File: config.mk
export PLATFORM = ihp-sg13g2
export DESIGN_NAME = cd_request_scheduler
export DESIGN_NICKNAME = d
export VERILOG_FILES = /design/src/rtl/cd_request_scheduler.sv
export SDC_FILE = /design/constraint.sdc
export NUM_CORES = 1
export LEC_CHECK = 0
export BUFFER_PORTS_ARGS = -buffer_cell sg13g2_buf_4
export CELL_PAD_IN_SITES_DETAIL_PLACEMENT = 1
export CELL_PAD_IN_SITES_GLOBAL_PLACEMENT = 2
export CORE_UTILIZATION = 40
export CTS_CLUSTER_DIAMETER = 80
export DETAILED_ROUTE_END_ITERATION = 10
export PLACE_DENSITY = 0.86
export RECOVER_POWER = 100
export SLEW_MARGIN = 20
export SYNTH_ARGS = -nofsm -noshare
export SYNTH_HDL_FRONTEND = slang
export SYNTH_SLANG_ARGS = --single-unit
File: constraint.sdc
create_clock -name clk -period 5.3 [get_ports clk]
set_clock_uncertainty 0.2 [all_clocks]
set_input_delay 0 -clock clk [delete_from_list [all_inputs] [get_ports clk]]
set_output_delay 0 -clock clk [all_outputs]
set_load 0.02 [all_outputs]
File: src/rtl/cd_request_scheduler.sv
// Request scheduler in front of the dictionary compression engine: buffers tagged
// requests, issues one engine command at a time and returns tagged results over valid/ready.
module cd_request_scheduler #(
    parameter int FIFO_DEPTH = 4,
    parameter int DATA_W     = 80,
    parameter int IDX_W      = 8,
    parameter int TAG_W      = 4,
    localparam int CNT_W     = $clog2(FIFO_DEPTH + 1),
    localparam int PTR_W     = (FIFO_DEPTH > 1) ? $clog2(FIFO_DEPTH) : 1
) (
    input  logic              clk,
    input  logic              reset,
    input  logic              req_valid,
    output logic              req_ready,
    input  logic [1:0]        req_cmd,
    input  logic [DATA_W-1:0] req_data,
    input  logic [IDX_W-1:0]  req_idx,
    input  logic [TAG_W-1:0]  req_tag,
    output logic [1:0]        eng_command,
    output logic [DATA_W-1:0] eng_data_in,
    output logic [IDX_W-1:0]  eng_compressed_in,
    input  logic [IDX_W-1:0]  eng_compressed_out,
    input  logic [DATA_W-1:0] eng_decompressed_out,
    input  logic [1:0]        eng_response,
    output logic              rsp_valid,
    input  logic              rsp_ready,
    output logic [1:0]        rsp_status,
    output logic [IDX_W-1:0]  rsp_idx,
    output logic [DATA_W-1:0] rsp_data,
    output logic [TAG_W-1:0]  rsp_tag,
    output logic [CNT_W-1:0]  fifo_count,
    output logic [7:0]        err_count
);

    typedef enum logic [1:0] {S_IDLE, S_ISSUE, S_WAIT, S_HOLD} state_t;

    typedef struct packed {
        logic [1:0]        cmd;
        logic [DATA_W-1:0] data;
        logic [IDX_W-1:0]  idx;
        logic [TAG_W-1:0]  tag;
    } req_t;

    req_t              fifo_mem_q [FIFO_DEPTH];
    req_t              fifo_mem_d [FIFO_DEPTH];
    logic [PTR_W-1:0]  wr_ptr_q, wr_ptr_d, rd_ptr_q, rd_ptr_d;
    logic [CNT_W-1:0]  fifo_count_q, fifo_count_d;
    state_t            state_q, state_d;
    logic [1:0]        eng_command_q, eng_command_d;
    logic [DATA_W-1:0] eng_data_in_q, eng_data_in_d;
    logic [IDX_W-1:0]  eng_cidx_q, eng_cidx_d;
    logic [TAG_W-1:0]  tag_q, tag_d;
    logic              rsp_valid_q, rsp_valid_d;
    logic [1:0]        rsp_status_q, rsp_status_d;
    logic [IDX_W-1:0]  rsp_idx_q, rsp_idx_d;
    logic [DATA_W-1:0] rsp_data_q, rsp_data_d;
    logic [TAG_W-1:0]  rsp_tag_q, rsp_tag_d;
    logic [7:0]        err_count_q, err_count_d;
    logic              push, pop, issue;
    req_t              head;

    // Ready depends only on the registered count, so a same-cycle pop never frees a slot early.
    assign req_ready = (fifo_count_q < CNT_W'(FIFO_DEPTH));
    assign head      = fifo_mem_q[rd_ptr_q];

    always_comb begin
        fifo_mem_d    = fifo_mem_q;
        wr_ptr_d      = wr_ptr_q;
        rd_ptr_d      = rd_ptr_q;
        fifo_count_d  = fifo_count_q;
        state_d       = state_q;
        eng_command_d = eng_command_q;
        eng_data_in_d = eng_data_in_q;
        eng_cidx_d    = eng_cidx_q;
        tag_d         = tag_q;
        rsp_valid_d   = rsp_valid_q;
        rsp_status_d  = rsp_status_q;
        rsp_idx_d     = rsp_idx_q;
        rsp_data_d    = rsp_data_q;
        rsp_tag_d     = rsp_tag_q;
        err_count_d   = err_count_q;
        push          = req_valid && req_ready;
        pop           = 1'b0;
        issue         = 1'b0;

        case (state_q)
            S_IDLE: begin
                if (fifo_count_q != '0) issue = 1'b1;
            end
            S_ISSUE: begin
                state_d       = S_WAIT;
                eng_command_d = 2'b00;
            end
            S_WAIT: begin
                state_d      = S_HOLD;
                rsp_valid_d  = 1'b1;
                rsp_status_d = eng_response;
                rsp_idx_d    = (eng_response == 2'b01) ? eng_compressed_out : '0;
                rsp_data_d   = (eng_response == 2'b10) ? eng_decompressed_out : '0;
                rsp_tag_d    = tag_q;
                if (eng_response == 2'b11 && err_count_q != 8'hFF)
                    err_count_d = err_count_q + 8'd1;
            end
            S_HOLD: begin
                if (rsp_ready) begin
                    rsp_valid_d = 1'b0;
                    if (fifo_count_q != '0) issue = 1'b1;
                    else state_d = S_IDLE;
                end
            end
            default: state_d = S_IDLE;
        endcase

        // The engine inputs are loaded on the edge that enters ISSUE, so they are live for that whole cycle.
        if (issue) begin
            state_d       = S_ISSUE;
            pop           = 1'b1;
            eng_command_d = head.cmd;
            eng_data_in_d = head.data;
            eng_cidx_d    = head.idx;
            tag_d         = head.tag;
        end

        if (push) begin
            fifo_mem_d[wr_ptr_q] = '{cmd: req_cmd, data: req_data, idx: req_idx, tag: req_tag};
            wr_ptr_d             = wr_ptr_q + PTR_W'(1);
        end
        if (pop) rd_ptr_d = rd_ptr_q + PTR_W'(1);

        case ({push, pop})
            2'b10:   fifo_count_d = fifo_count_q + CNT_W'(1);
            2'b01:   fifo_count_d = fifo_count_q - CNT_W'(1);
            default: fifo_count_d = fifo_count_q;
        endcase
    end

    always_ff @(posedge clk) begin
        fifo_mem_q <= fifo_mem_d;
    end

    always_ff @(posedge clk or posedge reset) begin
        if (reset) begin
            wr_ptr_q      <= '0;
            rd_ptr_q      <= '0;
            fifo_count_q  <= '0;
            state_q       <= S_IDLE;
            eng_command_q <= 2'b00;
            eng_data_in_q <= '0;
            eng_cidx_q    <= '0;
            tag_q         <= '0;
            rsp_valid_q   <= 1'b0;
            rsp_status_q  <= 2'b00;
            rsp_idx_q     <= '0;
            rsp_data_q    <= '0;
            rsp_tag_q     <= '0;
            err_count_q   <= 8'd0;
        end else begin
            wr_ptr_q      <= wr_ptr_d;
            rd_ptr_q      <= rd_ptr_d;
            fifo_count_q  <= fifo_count_d;
            state_q       <= state_d;
            eng_command_q <= eng_command_d;
            eng_data_in_q <= eng_data_in_d;
            eng_cidx_q    <= eng_cidx_d;
            tag_q         <= tag_d;
            rsp_valid_q   <= rsp_valid_d;
            rsp_status_q  <= rsp_status_d;
            rsp_idx_q     <= rsp_idx_d;
            rsp_data_q    <= rsp_data_d;
            rsp_tag_q     <= rsp_tag_d;
            err_count_q   <= err_count_d;
        end
    end

    assign eng_command       = eng_command_q;
    assign eng_data_in       = eng_data_in_q;
    assign eng_compressed_in = eng_cidx_q;
    assign rsp_valid         = rsp_valid_q;
    assign rsp_status        = rsp_status_q;
    assign rsp_idx           = rsp_idx_q;
    assign rsp_data          = rsp_data_q;
    assign rsp_tag           = rsp_tag_q;
    assign fifo_count        = fifo_count_q;
    assign err_count         = err_count_q;

endmodule

* Yosys cells after proc, flatten, opt, wreduce, memory -nomap -nowiden
Cells that the tools add are included.
** Cells by class
- $add $sub $neg :: 5
- Magnitude comparators :: 4
- Equal/unequal tests :: 12
- Mux-type cells :: 21
- Bitwise gates (word level) :: 2
- Reduce and logical (&&, ||, !) cells :: 12
** Operator list (number)
- $bwmux 376 :: 1
- $mux 94 :: 3
- $bmux 94 s2 :: 1
- $demux 94 s2 :: 1
- $mux 80 :: 1
- $eq 2x2->1 const B :: 5
- $mux 2 :: 5
- $add 8x1->8 const B :: 1
- $mux 8 :: 1
- $ne 8x8->1 const B :: 1
- $eq 2x1->1 const B :: 3
- $ge 3x3->1 const B :: 2
- $ne 3x3->1 const B :: 2
- $not 2->3 :: 2
- $pmux 2 s3 :: 1
- $pmux 3 s2 :: 1
- $reduce_bool 2->1 :: 3
- $add 2x1->2 const B :: 2
- $mux 1 :: 4
- $pmux 1 s2 :: 2
- $reduce_and 2->1 :: 2
- $reduce_bool 4->1 :: 1
- $add 3x1->3 const B :: 1
- $logic_and 1x1->1 :: 3
- other kinds (7) :: 7
** Word-level totals
- Register bits after elaboration :: 582
- Input port bits :: 188
- Output and inout port bits :: 197
- Word-level logic and storage cells :: 86

* Depth between registers and ports, before layout
Gate-level depths: netlist (run 1).
- Depth after elaboration :: 7
- Mapped depth :: 9
- Mapped depth without buffers :: 4

* Worst setup path after synthesis (run 1)
No wires, ideal clock.
- Path kind :: register -> register
- Start point :: register fifo_count_q[2] (netlist: fifo_count[2])
- End point :: register eng_cidx_q[1] (netlist: eng_compressed_in[1])
- Library setup time :: 0.122 ns
- Data arrival time :: 1.034 ns
- Data required time :: 4.978 ns
- Path slack :: 3.944 ns
- Stages on the path, launching flop included :: 8
- Buffers on the path :: 4
- Clock period less this slack :: 1.356 ns
- Cells stage by stage :: dfrbpq_1 > buf_4 > inv_1 > a221oi_1 > buf_2 > buf_8 > buf_8 > mux2_1
** Between the ends
- Longest elaborated chain between the ends :: 4
** Ends and longest elaborated chain
- start: declaration :: RTL line 47 : logic [CNT_W-1:0] fifo_count_q, fifo_count_d;
- start signal: assignment :: RTL line 160 : fifo_count_q <= fifo_count_d;
- $reduce_bool 3->1 (*) :: RTL line 88, 107
- $mux 1 (*) :: RTL line 88, 107
- $mux 1 :: RTL line 105 : if (rsp_ready) begin
- $pmux 1 s2 (*) :: RTL line 86 : case (state_q)
- end signal: assignment :: RTL line 164 : eng_cidx_q <= eng_cidx_d;
- end: declaration :: RTL line 51 : logic [IDX_W-1:0] eng_cidx_q, eng_cidx_d;
Mark *: on every way between the ends. The rest lies on a longest branch, timed or not.
A chain may end at the register's enable or synchronous reset.

* Worst setup path after layout (run 1)
- Start point :: register state_q[0]
- End point :: register rsp_data_q[54] (netlist: rsp_data[54])
** Between the ends
- Longest elaborated chain between the ends :: 1
** Ends and longest elaborated chain
- start: declaration :: RTL line 48 : state_t state_q, state_d;
- start signal: assignment :: RTL line 161 : state_q <= state_d;
- $eq 2x2->1 :: RTL line 86
- end signal: assignment :: RTL line 169 : rsp_data_q <= rsp_data_d;
- end: declaration :: RTL line 56 : logic [DATA_W-1:0] rsp_data_q, rsp_data_d;
Every way passes these cells.

==> results of run 1 <==
## worst paths after layout
| kind | start | endpoint | cells past startpoint |
|---|---|---|---|
| setup reg to reg | state_q[0] | rsp_data[54] | 10 |
| hold / removal | req_data[12] | fifo_mem_q[118] | 3 |
| min in group asynchronous | reset | rsp_data[72] | 3 |
| setup / recovery | state_q[0] | rsp_data[54] | 10 |
| max in group asynchronous | reset | rsp_data[50] | 8 |
| hold reg to reg | eng_command[1] | eng_command[1] | 2 |
## layer usage
layer	up-vias	track usage [%]	wire length, microns
Metal5	-	0	15
Metal2	7857	23.7	56500
Metal3	241	16.3	48500
Metal1	8240	-	-
Metal4	4	0.554	2820
## critical path, cell delays in order (launching register included)
cell      delay, ps
dfrbpq_1        230
nand3b_1        330
nor2_1          430
buf_1           280
buf_1           220
buf_1           180
buf_1           170
buf_1           200
buf_1           210
a22oi_1         120
inv_1            70
## through the flow
stage / total power (W) / util, % / instance area, sq um / setup WS [ps] / instances
6_report: 0.0185 / 55.1 / 61200 / 2530 / 2783
5_1_grt: 0.0192 / 55.1 / 61200 / 2380 / 2783
4_1_cts: 0.0189 / 55.7 / 61900 / 2780 / 2739
3_5_place_dp: 0.0145 / 47.2 / 52400 / 2790 / 2328
3_3_place_gp: 0.0144 / 47.2 / 52400 / 2900 / 2328
2_1_floorplan: 0.0129 / - / 47500 / 1400 / 1899
## synthesized netlist by cell type (all sizes together) (2+ instances only)
cell      n  area share (%)
a21oi     5            0.10
buf     116             4.2
nor2b     2           0.049
nor3      7            0.16
o21ai    10            0.20
nor2      7            0.11
inv      99             1.2
nand2    12            0.20
a22oi    89             2.2
and4      3           0.097
a21o      4            0.11
nand2b    2           0.040
dfrbpq  582              64
mux2    477              19
nand4     2           0.049
xor2      2           0.065
mux4     94             8.0
xnor2     5            0.16
## power by group through the flow
stage	clock [W]	sequential, W	combinational [W]
after global routing	0.00425	0.00983	0.00516
after floorplan	0	0.00978	0.00310
after global placement	0	0.00963	0.00473
after detailed placement	0	0.00972	0.00482
final	0.00405	0.00968	0.00481
after CTS	0.00407	0.00968	0.00513
## cells by family (layout without fill, tap and decap cells)
| logic type | count (synthesis) | after routing | share of synthesized area (%) |
|---|---|---|---|
| buffers and inverters | 215 | 1099 | 5.41 |
| AND/OR/NAND/NOR | 39 | 39 | 0.810 |
| flip-flops | 582 | 582 | 63.6 |
| other | 1 | 376 | 0.0162 |
| AO/OA/AOI/OAI | 109 | 109 | 2.60 |
| multiplexers | 571 | 571 | 27.3 |
| XOR/XNOR | 7 | 7 | 0.227 |
## cell type report
cell class	count	area, sq um
Clock buffer	99	4470
Fill cell	6327	49900
Clock inverter	2	10.9
Timing Repair Buffer	899	11100
Tie cell	376	2730
Multi-Input combinational cell	726	13900
Inverter	99	541
Sequential cell	582	28500
## flip-flops by register name, summed over array words and instances (netlist names)
name               cells
eng_compressed_in      8
rsp_valid              1
eng_data_in           80
rsp_status             2
eng_command            2
err_count              8
fifo_mem_q           376
fifo_count             3
rsp_idx                8
wr_ptr_q               2
rsp_tag                4
tag_q                  4
state_q                2
rsp_data              80
rd_ptr_q               2
==> impl_metrics.ini, run 1 <==
[finish]
layout-drive-gt1-share_pct = 10.4
diodes = 0
final_common_cell = dfrbpq_1
nets = 2963
mostFrequentLayoutCells = 582 x dfrbpq_1, 475 x mux2_1, 376 x tiehi, 358 x buf_1, 354 x dlygate4sd3_1
synthToLayoutAreaGrowth_pct = 36.6

[yosys]
ys_ff_latch = 582
ys_types = 33
synth_ff_type = dfrbpq_1
synth-seq-area-share_pct = 63.6
synth_area_per_cell_sq_um = 29.4
ys_warn_count = 1
syn-cell-area_sq_um = 44800
synthCells = 1524

[routing]
ant_nets = 0
wl_per_cell_microns = 38.8
drtIter0Drc = 712
totalWireLength_mm = 108
drc = 0
vias = 16300
vias_per_cell = 5.87
first_pass_iters = 4

[floorplan]
die_w_microns = 370
start_util_pct = 40.3
die_height_microns = 370
ios = 385
tap_cells = 0
core_area_sq_um = 111000
fp-row-count = 88
dieArea_sq_um = 137000

[global_routing]
grt_max_degree = 17
grt_pass1_wl_mm = 155
antenna_found_initial = 1
overflow = 0
grtUsageTotal_pct = 9.97
grt_pass1_vias = 18400

[clock_network]
cts_resized = 0
hold_buffers = 310
clk_latency_ps = 340
cts.sinks = 582
cts.root.buffer_cell = buf_16
clk_pin_slew_worst_paths_ps = 30
cts_tree = built
cts_buffer_depth = 3
cts-htree-levels = 4
cts_buffers = 91
postCtsSetupRepairBufs = 0

[sta]
slew_headroom_pct = 69.3
maxSlewViolCount = 0
drv_fanout = 1
rsz0062_at_grt = no
period_share_pct = 52.2
fin_setup_tns_ps = 0
setup_viol = 0
worst_slew_pin_slew_ps = 771
finalHoldViolCount = 0
hold_slack_ps = 51.9
clock.fmax_mhz = 361
timing.final.crit_period_ps = 2770

[critical_path]
arrival_ps = 2780
start_kind = flip-flop
timing.setup.critical_path_class = reg -> reg
path_max_fanout = 8
worstPathRequired_ps = 5320
r2r_slack_ps = 2530
critPathCaptureType = flip-flop

[pwr]
peakVddDrop_mv = 9.42
power.internal_w = 0.0143
power_density_nw_per_um2 = 303
p_seq_share_pct = 52.2
power.switching_w = 0.00426
power_leakage_nw = 3410
combPwrFrac_pct = 26.0
swShare_pct = 23.0
pwr-share-clk_pct = 21.9

[placed_design]
gp_congestion = 0.561
port_buffers = 384
place_hpwl_mm = 70.0

[run_status]
status = finished with violations
violations = max-fanout violations

[run]
drv_cap = 0

[hold_path]
hold_class = in -> reg
No activity file was read; power rests on OpenSTA's default activity.
==> run 2, diff against run 1 <==
--- a/config.mk
+++ b/config.mk
@@ -5,13 +5,14 @@
 export SDC_FILE = /design/constraint.sdc
 export NUM_CORES = 1
 export LEC_CHECK = 0
+export ABC_AREA = 1
 export BUFFER_PORTS_ARGS = -buffer_cell sg13g2_buf_4
 export CELL_PAD_IN_SITES_DETAIL_PLACEMENT = 1
 export CELL_PAD_IN_SITES_GLOBAL_PLACEMENT = 2
-export CORE_UTILIZATION = 40
+export CORE_UTILIZATION = 35
 export CTS_CLUSTER_DIAMETER = 80
 export DETAILED_ROUTE_END_ITERATION = 10
-export PLACE_DENSITY = 0.86
+export PLACE_DENSITY = 0.87
 export RECOVER_POWER = 100
 export SLEW_MARGIN = 20
 export SYNTH_ARGS = -nofsm -noshare
==> constraint.sdc (replaced) <==
create_clock -name clk -period 2.4 [get_ports clk]
set_clock_uncertainty 0.2 [all_clocks]
set_input_delay 0 -clock clk [delete_from_list [all_inputs] [get_ports clk]]
set_output_delay 0 -clock clk [all_outputs]
set_load 0.02 [all_outputs]
==> run 2 against run 1 <==
The flow still finishes with violations (max-fanout violations). Clock power is 130% higher. First-iteration DRC count increased by 46%. Final cell count grew 42%. Flip-flop and latch count did not move. Maximum frequency increased by 33%.
==> impl_metrics.ini, run 2 <==
[run_status]
status = finished with violations
violations = max-fanout violations

[pwr]
power.switching_w = 0.0109
power_leakage_nw = 4440
p_seq_share_pct = 51.8
swShare_pct = 27.1
combPwrFrac_pct = 25.5
peakVddDrop_mv = 13.7
power_density_nw_per_um2 = 638
pwr-share-clk_pct = 22.7
power.internal_w = 0.0294

[routing]
drtIter0Drc = 1036
totalWireLength_mm = 118
first_pass_iters = 4
wl_per_cell_microns = 29.7
vias = 21700
ant_nets = 0
drc = 0
vias_per_cell = 5.48

[critical_path]
path_max_fanout = 8
arrival_ps = 2090
start_kind = flip-flop
critPathCaptureType = flip-flop
worstPathRequired_ps = 2420
timing.setup.critical_path_class = reg -> reg

[sta]
maxSlewViolCount = 0
period_share_pct = 86.5
timing.final.crit_period_ps = 2080
drv_fanout = 1
fin_setup_tns_ps = 0
rsz0062_at_grt = no
setup_viol = 0
finalHoldViolCount = 0
worst_slew_pin_slew_ps = 469
clock.fmax_mhz = 482
slew_headroom_pct = 81.3

[finish]
multi_input_area_sq_um = 14100
final_cells = 3963
mostFrequentLayoutCells = 757 x o21ai_1, 582 x dfrbpq_1, 521 x buf_1, 496 x nand2_1, 376 x tiehi
final_area_sq_um = 63100
synthToLayoutAreaGrowth_pct = 34.9
nets = 4138
largest_reg_flops = 376
layout-drive-gt1-share_pct = 7.72
fillers = 8786
final_common_cell = o21ai_1
diodes = 0
regMostFlops = fifo_mem_q
fin_util_pct = 47.6
seq_area_sq_um = 28500

[global_routing]
grt_pass1_wl_mm = 176
grt_max_degree = 17
grt_pass1_vias = 23300
overflow = 0
antenna_found_initial = 0
grtUsageTotal_pct = 9.42

[yosys]
synth_area_per_cell_sq_um = 17.7
syn-cell-area_sq_um = 46800
ys_warn_count = 1
synth-seq-area-share_pct = 60.9
synth_top_area_cell = dfrbpq_1
synthSimpleGateAreaFrac_pct = 9.78
ys_types = 27
yosysMostFrequentCell = o21ai_1
netlist.area_leader.share_pct = 60.9
yosys-top-cells-area = dfrbpq_1 61%, o21ai_1 15%, nand2_1 7.6%, mux2_1 3.5%, inv_1 3.4%
synth_compound_area_share_pct = 16.7
synthXorXnorAreaFrac_pct = 0.310
muxShareOfSynthArea_pct = 3.45
synthCells = 2647
synth_common_cells = 757 x o21ai_1, 582 x dfrbpq_1, 487 x nand2_1
synth_comb_area_leader = compound AO/OA/AOI/OAI gates
ys_ff_latch = 582
synth_ff_type = dfrbpq_1

[placed_design]
port_buffers = 384
gp_congestion = 0.498
place_hpwl_mm = 80.9
dpl_cell_area_sq_um = 55300
dp_cells = 3551

[clock_network]
cts_resized = 0
cts.sinks = 582
cts.root.buffer_cell = buf_16
cts_buffer_depth = 3
cts_tree = built
cts-htree-levels = 4
postCtsSetupRepairBufs = 0
clk_pin_slew_worst_paths_ps = 30
clk_latency_ps = 340
cts_buffers = 93

[floorplan]
fp-row-count = 96
dieArea_sq_um = 161000
tap_cells = 0
die_height_microns = 401
ios = 385
start_util_pct = 35.3
die_w_microns = 401
core_area_sq_um = 133000

[run]
drv_cap = 0

[hold_path]
hold_class = in -> reg
-- run 2: changes by cell type after synthesis, sizes merged, moves of 3 or more --
cell   before  now
buf       116  187
mux2      477   89
a21o        4    0
a21oi       5  103
mux4       94    0
a22oi      89    2
nor2        7  100
nor3        7    1
nand3       0   12
and4        3    0
o21ai      10  757
nand2      12  498
inv        99  299
-- run 2: logic make-up after synthesis --
group | after synthesis
AO/OA/AOI/OAI | 862
AND/OR/NAND/NOR | 617
flip-flops | 582
buffers and inverters | 486
multiplexers | 89
XOR/XNOR | 10
other | 1
-- run 2: path summary, 6_finish.rpt --
path | cells after the start | start | slack (ps) | end
setup / recovery | 6 | state_q[1] | 320 | rsp_idx[5]
hold reg to reg | 2 | fifo_mem_q[111] | 80 | fifo_mem_q[111]
hold / removal | 4 | eng_decompressed_out[30] | 80 | rsp_data[30]
setup reg to reg | 6 | state_q[1] | 320 | rsp_idx[5]
max in group asynchronous | 7 | reset | 480 | eng_data_in[74]
min in group asynchronous | 3 | reset | 480 | eng_data_in[26]
-- run 2: power by group through the flow --
stage / Sequential, W / Clock [W] / Combinational (W)
after floorplan: 0.0212 / 0 / 0.00627
after global placement: 0.0209 / 0 / 0.0103
after detailed placement: 0.0210 / 0 / 0.0106
after CTS: 0.0209 / 0.00919 / 0.0111
after global routing: 0.0212 / 0.00962 / 0.0115
final: 0.0208 / 0.00915 / 0.0103
-- run 2: area by class of cell --
| class | count | share of cell area, % |
|---|---|---|
| Sequential cell | 582 | 45.2 |
| Inverter | 299 | 2.60 |
| Multi-Input combinational cell | 1578 | 22.4 |
| Tie cell | 376 | 4.32 |
| Clock buffer | 100 | 7.15 |
| Timing Repair Buffer | 1020 | 18.3 |
| Clock inverter | 8 | 0.0776 |
-- run 2: repair_timing --
action	in CTS	in global routing
hold buffers	304	0
hold endpoints to repair	512	0
endpoints found under the setup margin	0	0
-- run 2: worst max-delay path, cell delays in order (launching register included) --
cell and delay [ps]:
dfrbpq_1 200, inv_1 80, nor2_2 160, buf_1 190, nand3b_1 430, o21ai_1 240, dlygate4sd3_1 440
-- run 2: metrics by stage --
stage / worst slack, ps / hold slack (ps) / total power, W
after floorplan: 221 / -95.8 / 0.0275
after global placement: 504 / -26.1 / 0.0312
final: 325 / 79.3 / 0.0403
after CTS: 427 / 1.74 / 0.0413
after detailed placement: 461 / -21.6 / 0.0315
after global routing: 133 / 12.0 / 0.0424
-- run 2: metal layers --
layer | routed length, microns | track usage [%] | up-vias
Metal5 | 0 | 0 | -
Metal3 | 48800 | 14.1 | 265
Metal1 | - | - | 11400
Metal2 | 66600 | 24.2 | 10100
Metal4 | 2450 | 0.323 | 0
==> run 3, diff against run 2 <==
--- a/config.mk
+++ b/config.mk
@@ -5,11 +5,10 @@
 export SDC_FILE = /design/constraint.sdc
 export NUM_CORES = 1
 export LEC_CHECK = 0
-export ABC_AREA = 1
 export BUFFER_PORTS_ARGS = -buffer_cell sg13g2_buf_4
 export CELL_PAD_IN_SITES_DETAIL_PLACEMENT = 1
 export CELL_PAD_IN_SITES_GLOBAL_PLACEMENT = 2
-export CORE_UTILIZATION = 35
+export CORE_UTILIZATION = 39
 export CTS_CLUSTER_DIAMETER = 80
 export DETAILED_ROUTE_END_ITERATION = 10
 export PLACE_DENSITY = 0.87
==> run 3 against run 2 <==
The flow still finishes with violations (max-fanout violations). Flip-flop and latch count did not move. Global-route usage rose by 0.73 points. Clock power fell by 2%. Register-to-register slack lost 190 ps. Combinational power up 6%. Largest power group unchanged.
==> impl_metrics.ini, run 3 (synthesized netlist as in run 1, its figures left out) <==
[critical_path]
arrival_ps = 2280
path_max_fanout = 8
critPathCaptureType = flip-flop
timing.setup.critical_path_class = reg -> reg
start_kind = flip-flop
worstPathRequired_ps = 2420
r2r_cells = 7

[sta]
slew_headroom_pct = 80.6
fin_setup_tns_ps = 0
worst_slew_pin_slew_ps = 486
maxSlewViolCount = 0
finalHoldViolCount = 0
timing.final.crit_period_ps = 2260
period_share_pct = 94.2
clock.fmax_mhz = 442
rsz0062_at_grt = no
setup_viol = 0
drv_fanout = 1

[floorplan]
die_w_microns = 374
die_height_microns = 374
start_util_pct = 39.4
dieArea_sq_um = 140000
tap_cells = 0
ios = 385
core_area_sq_um = 114000
fp-row-count = 89

[run_status]
status = finished with violations
violations = max-fanout violations

[global_routing]
overflow = 0
grt_pass1_vias = 18900
grt_pass1_wl_mm = 161
grtUsageTotal_pct = 10.2
antenna_found_initial = 1
grt_max_degree = 17

[finish]
largest_reg_flops = 376
mostFrequentLayoutCells = 582 x dfrbpq_1, 475 x mux2_1, 396 x buf_1, 376 x tiehi, 341 x dlygate4sd3_1
regMostFlops = fifo_mem_q
diodes = 0
synthToLayoutAreaGrowth_pct = 36.9
final_common_cell = dfrbpq_1
nets = 2994
layout-drive-gt1-share_pct = 10.6
final_area_sq_um = 61400

[pwr]
peakVddDrop_mv = 35.8
power_density_nw_per_um2 = 672
power_leakage_nw = 3580

[routing]
wl_per_cell_microns = 39.5
top_layer = Metal5
metal4WireLength_mm = 3.28
first_pass_iters = 5
vias_per_cell = 5.91
totalWireLength_mm = 111
drc = 0
ant_nets = 0
wl_metal3_mm = 50.3
vias = 16600
wl_metal2_mm = 57.4
drtIter0Drc = 851

[clock_network]
cts_buffers = 92
cts.root.buffer_cell = buf_16
cts_buffer_depth = 3
clk_pin_slew_worst_paths_ps = 30
cts.sinks = 582
cts-htree-levels = 4
clk_latency_ps = 340
cts_tree = built

[run]
drv_cap = 0

[placed_design]
place_hpwl_mm = 71.9
port_buffers = 384
dpl_cell_area_sq_um = 52800
gp_congestion = 0.526

[hold_path]
worstHoldPathCells = 3
hold_class = in -> reg
run 3: cell types whose count changed in the layout (fill, tap and decap cells not counted), moves of 12 or more:
cell | previous run | this run
buf_1 | 521 | 396
dlygate4sd3_1 | 304 | 341
mux4_1 | 0 | 94
inv_1 | 300 | 100
a21oi_1 | 103 | 5
mux2_1 | 89 | 475
o21ai_1 | 757 | 10
nand2_1 | 496 | 12
nand3_1 | 12 | 0
nor2_1 | 98 | 7
a22oi_1 | 2 | 89
run 3: critical path: stages (launching register included):
cell	delay (ps)
dfrbpq_1	220
nand3b_1	290
nor2_1	470
buf_1	280
buf_1	150
a22oi_1	70
dlygate4sd3_1	410
inv_1	50
run 3: final timing paths:
kind                                start               to  slack [ps]
min                           req_data[2]  fifo_mem_q[108]          50
min reg2reg                eng_command[0]   eng_command[0]          90
max reg2reg                    state_q[0]     rsp_data[34]         140
min in group asynchronous           reset    rsp_status[0]         670
max                            state_q[0]     rsp_data[34]         140
max in group asynchronous           reset     rsp_data[41]         600
run 3: stage by stage:
| stage | setup WS, ps | std cells | hold WS, ps | power, W | util, % |
|---|---|---|---|---|---|
| after floorplan | 221 | 1899 | -89.2 | 0.0284 | - |
| after global placement | 471 | 2371 | -22.2 | 0.0318 | 46.4 |
| after detailed placement | 448 | 2371 | -15.5 | 0.0323 | 46.4 |
| after CTS | 265 | 2807 | 0.0937 | 0.0420 | 55.1 |
| after global routing | 33.7 | 2816 | 0.0430 | 0.0428 | 53.9 |
| final | 138 | 2816 | 51.6 | 0.0413 | 53.9 |
run 3: layout make-up:
| cell class | count | area, sq um |
|---|---|---|
| clock buffer | 99 | 4470 |
| clock inverter | 5 | 36.3 |
| fill | 6485 | 52500 |
| inverter | 99 | 541 |
| multi-input combinational | 726 | 13900 |
| sequential | 582 | 28500 |
| tie | 376 | 2730 |
| timing repair buffer | 929 | 11200 |
run 3: timing repair:
action                                 CTS  global route
hold buffers                           332             9
setup buffers                            0             0
setup endpoints to repair                0             2
gates resized for setup                  0             1
endpoints found under the hold margin  502            16
run 3: power by group:
part           total, W  switching (W)  internal, W
sequential       0.0213        0.00175       0.0196
clock           0.00901        0.00304      0.00597
combinational    0.0109        0.00480      0.00611
run 3: metal layers:
metal	GRT usage, %	vias up
Metal4	0.610	8
Metal1	-	8299
Metal2	24.1	8021
Metal3	16.6	319
Metal5	0	-
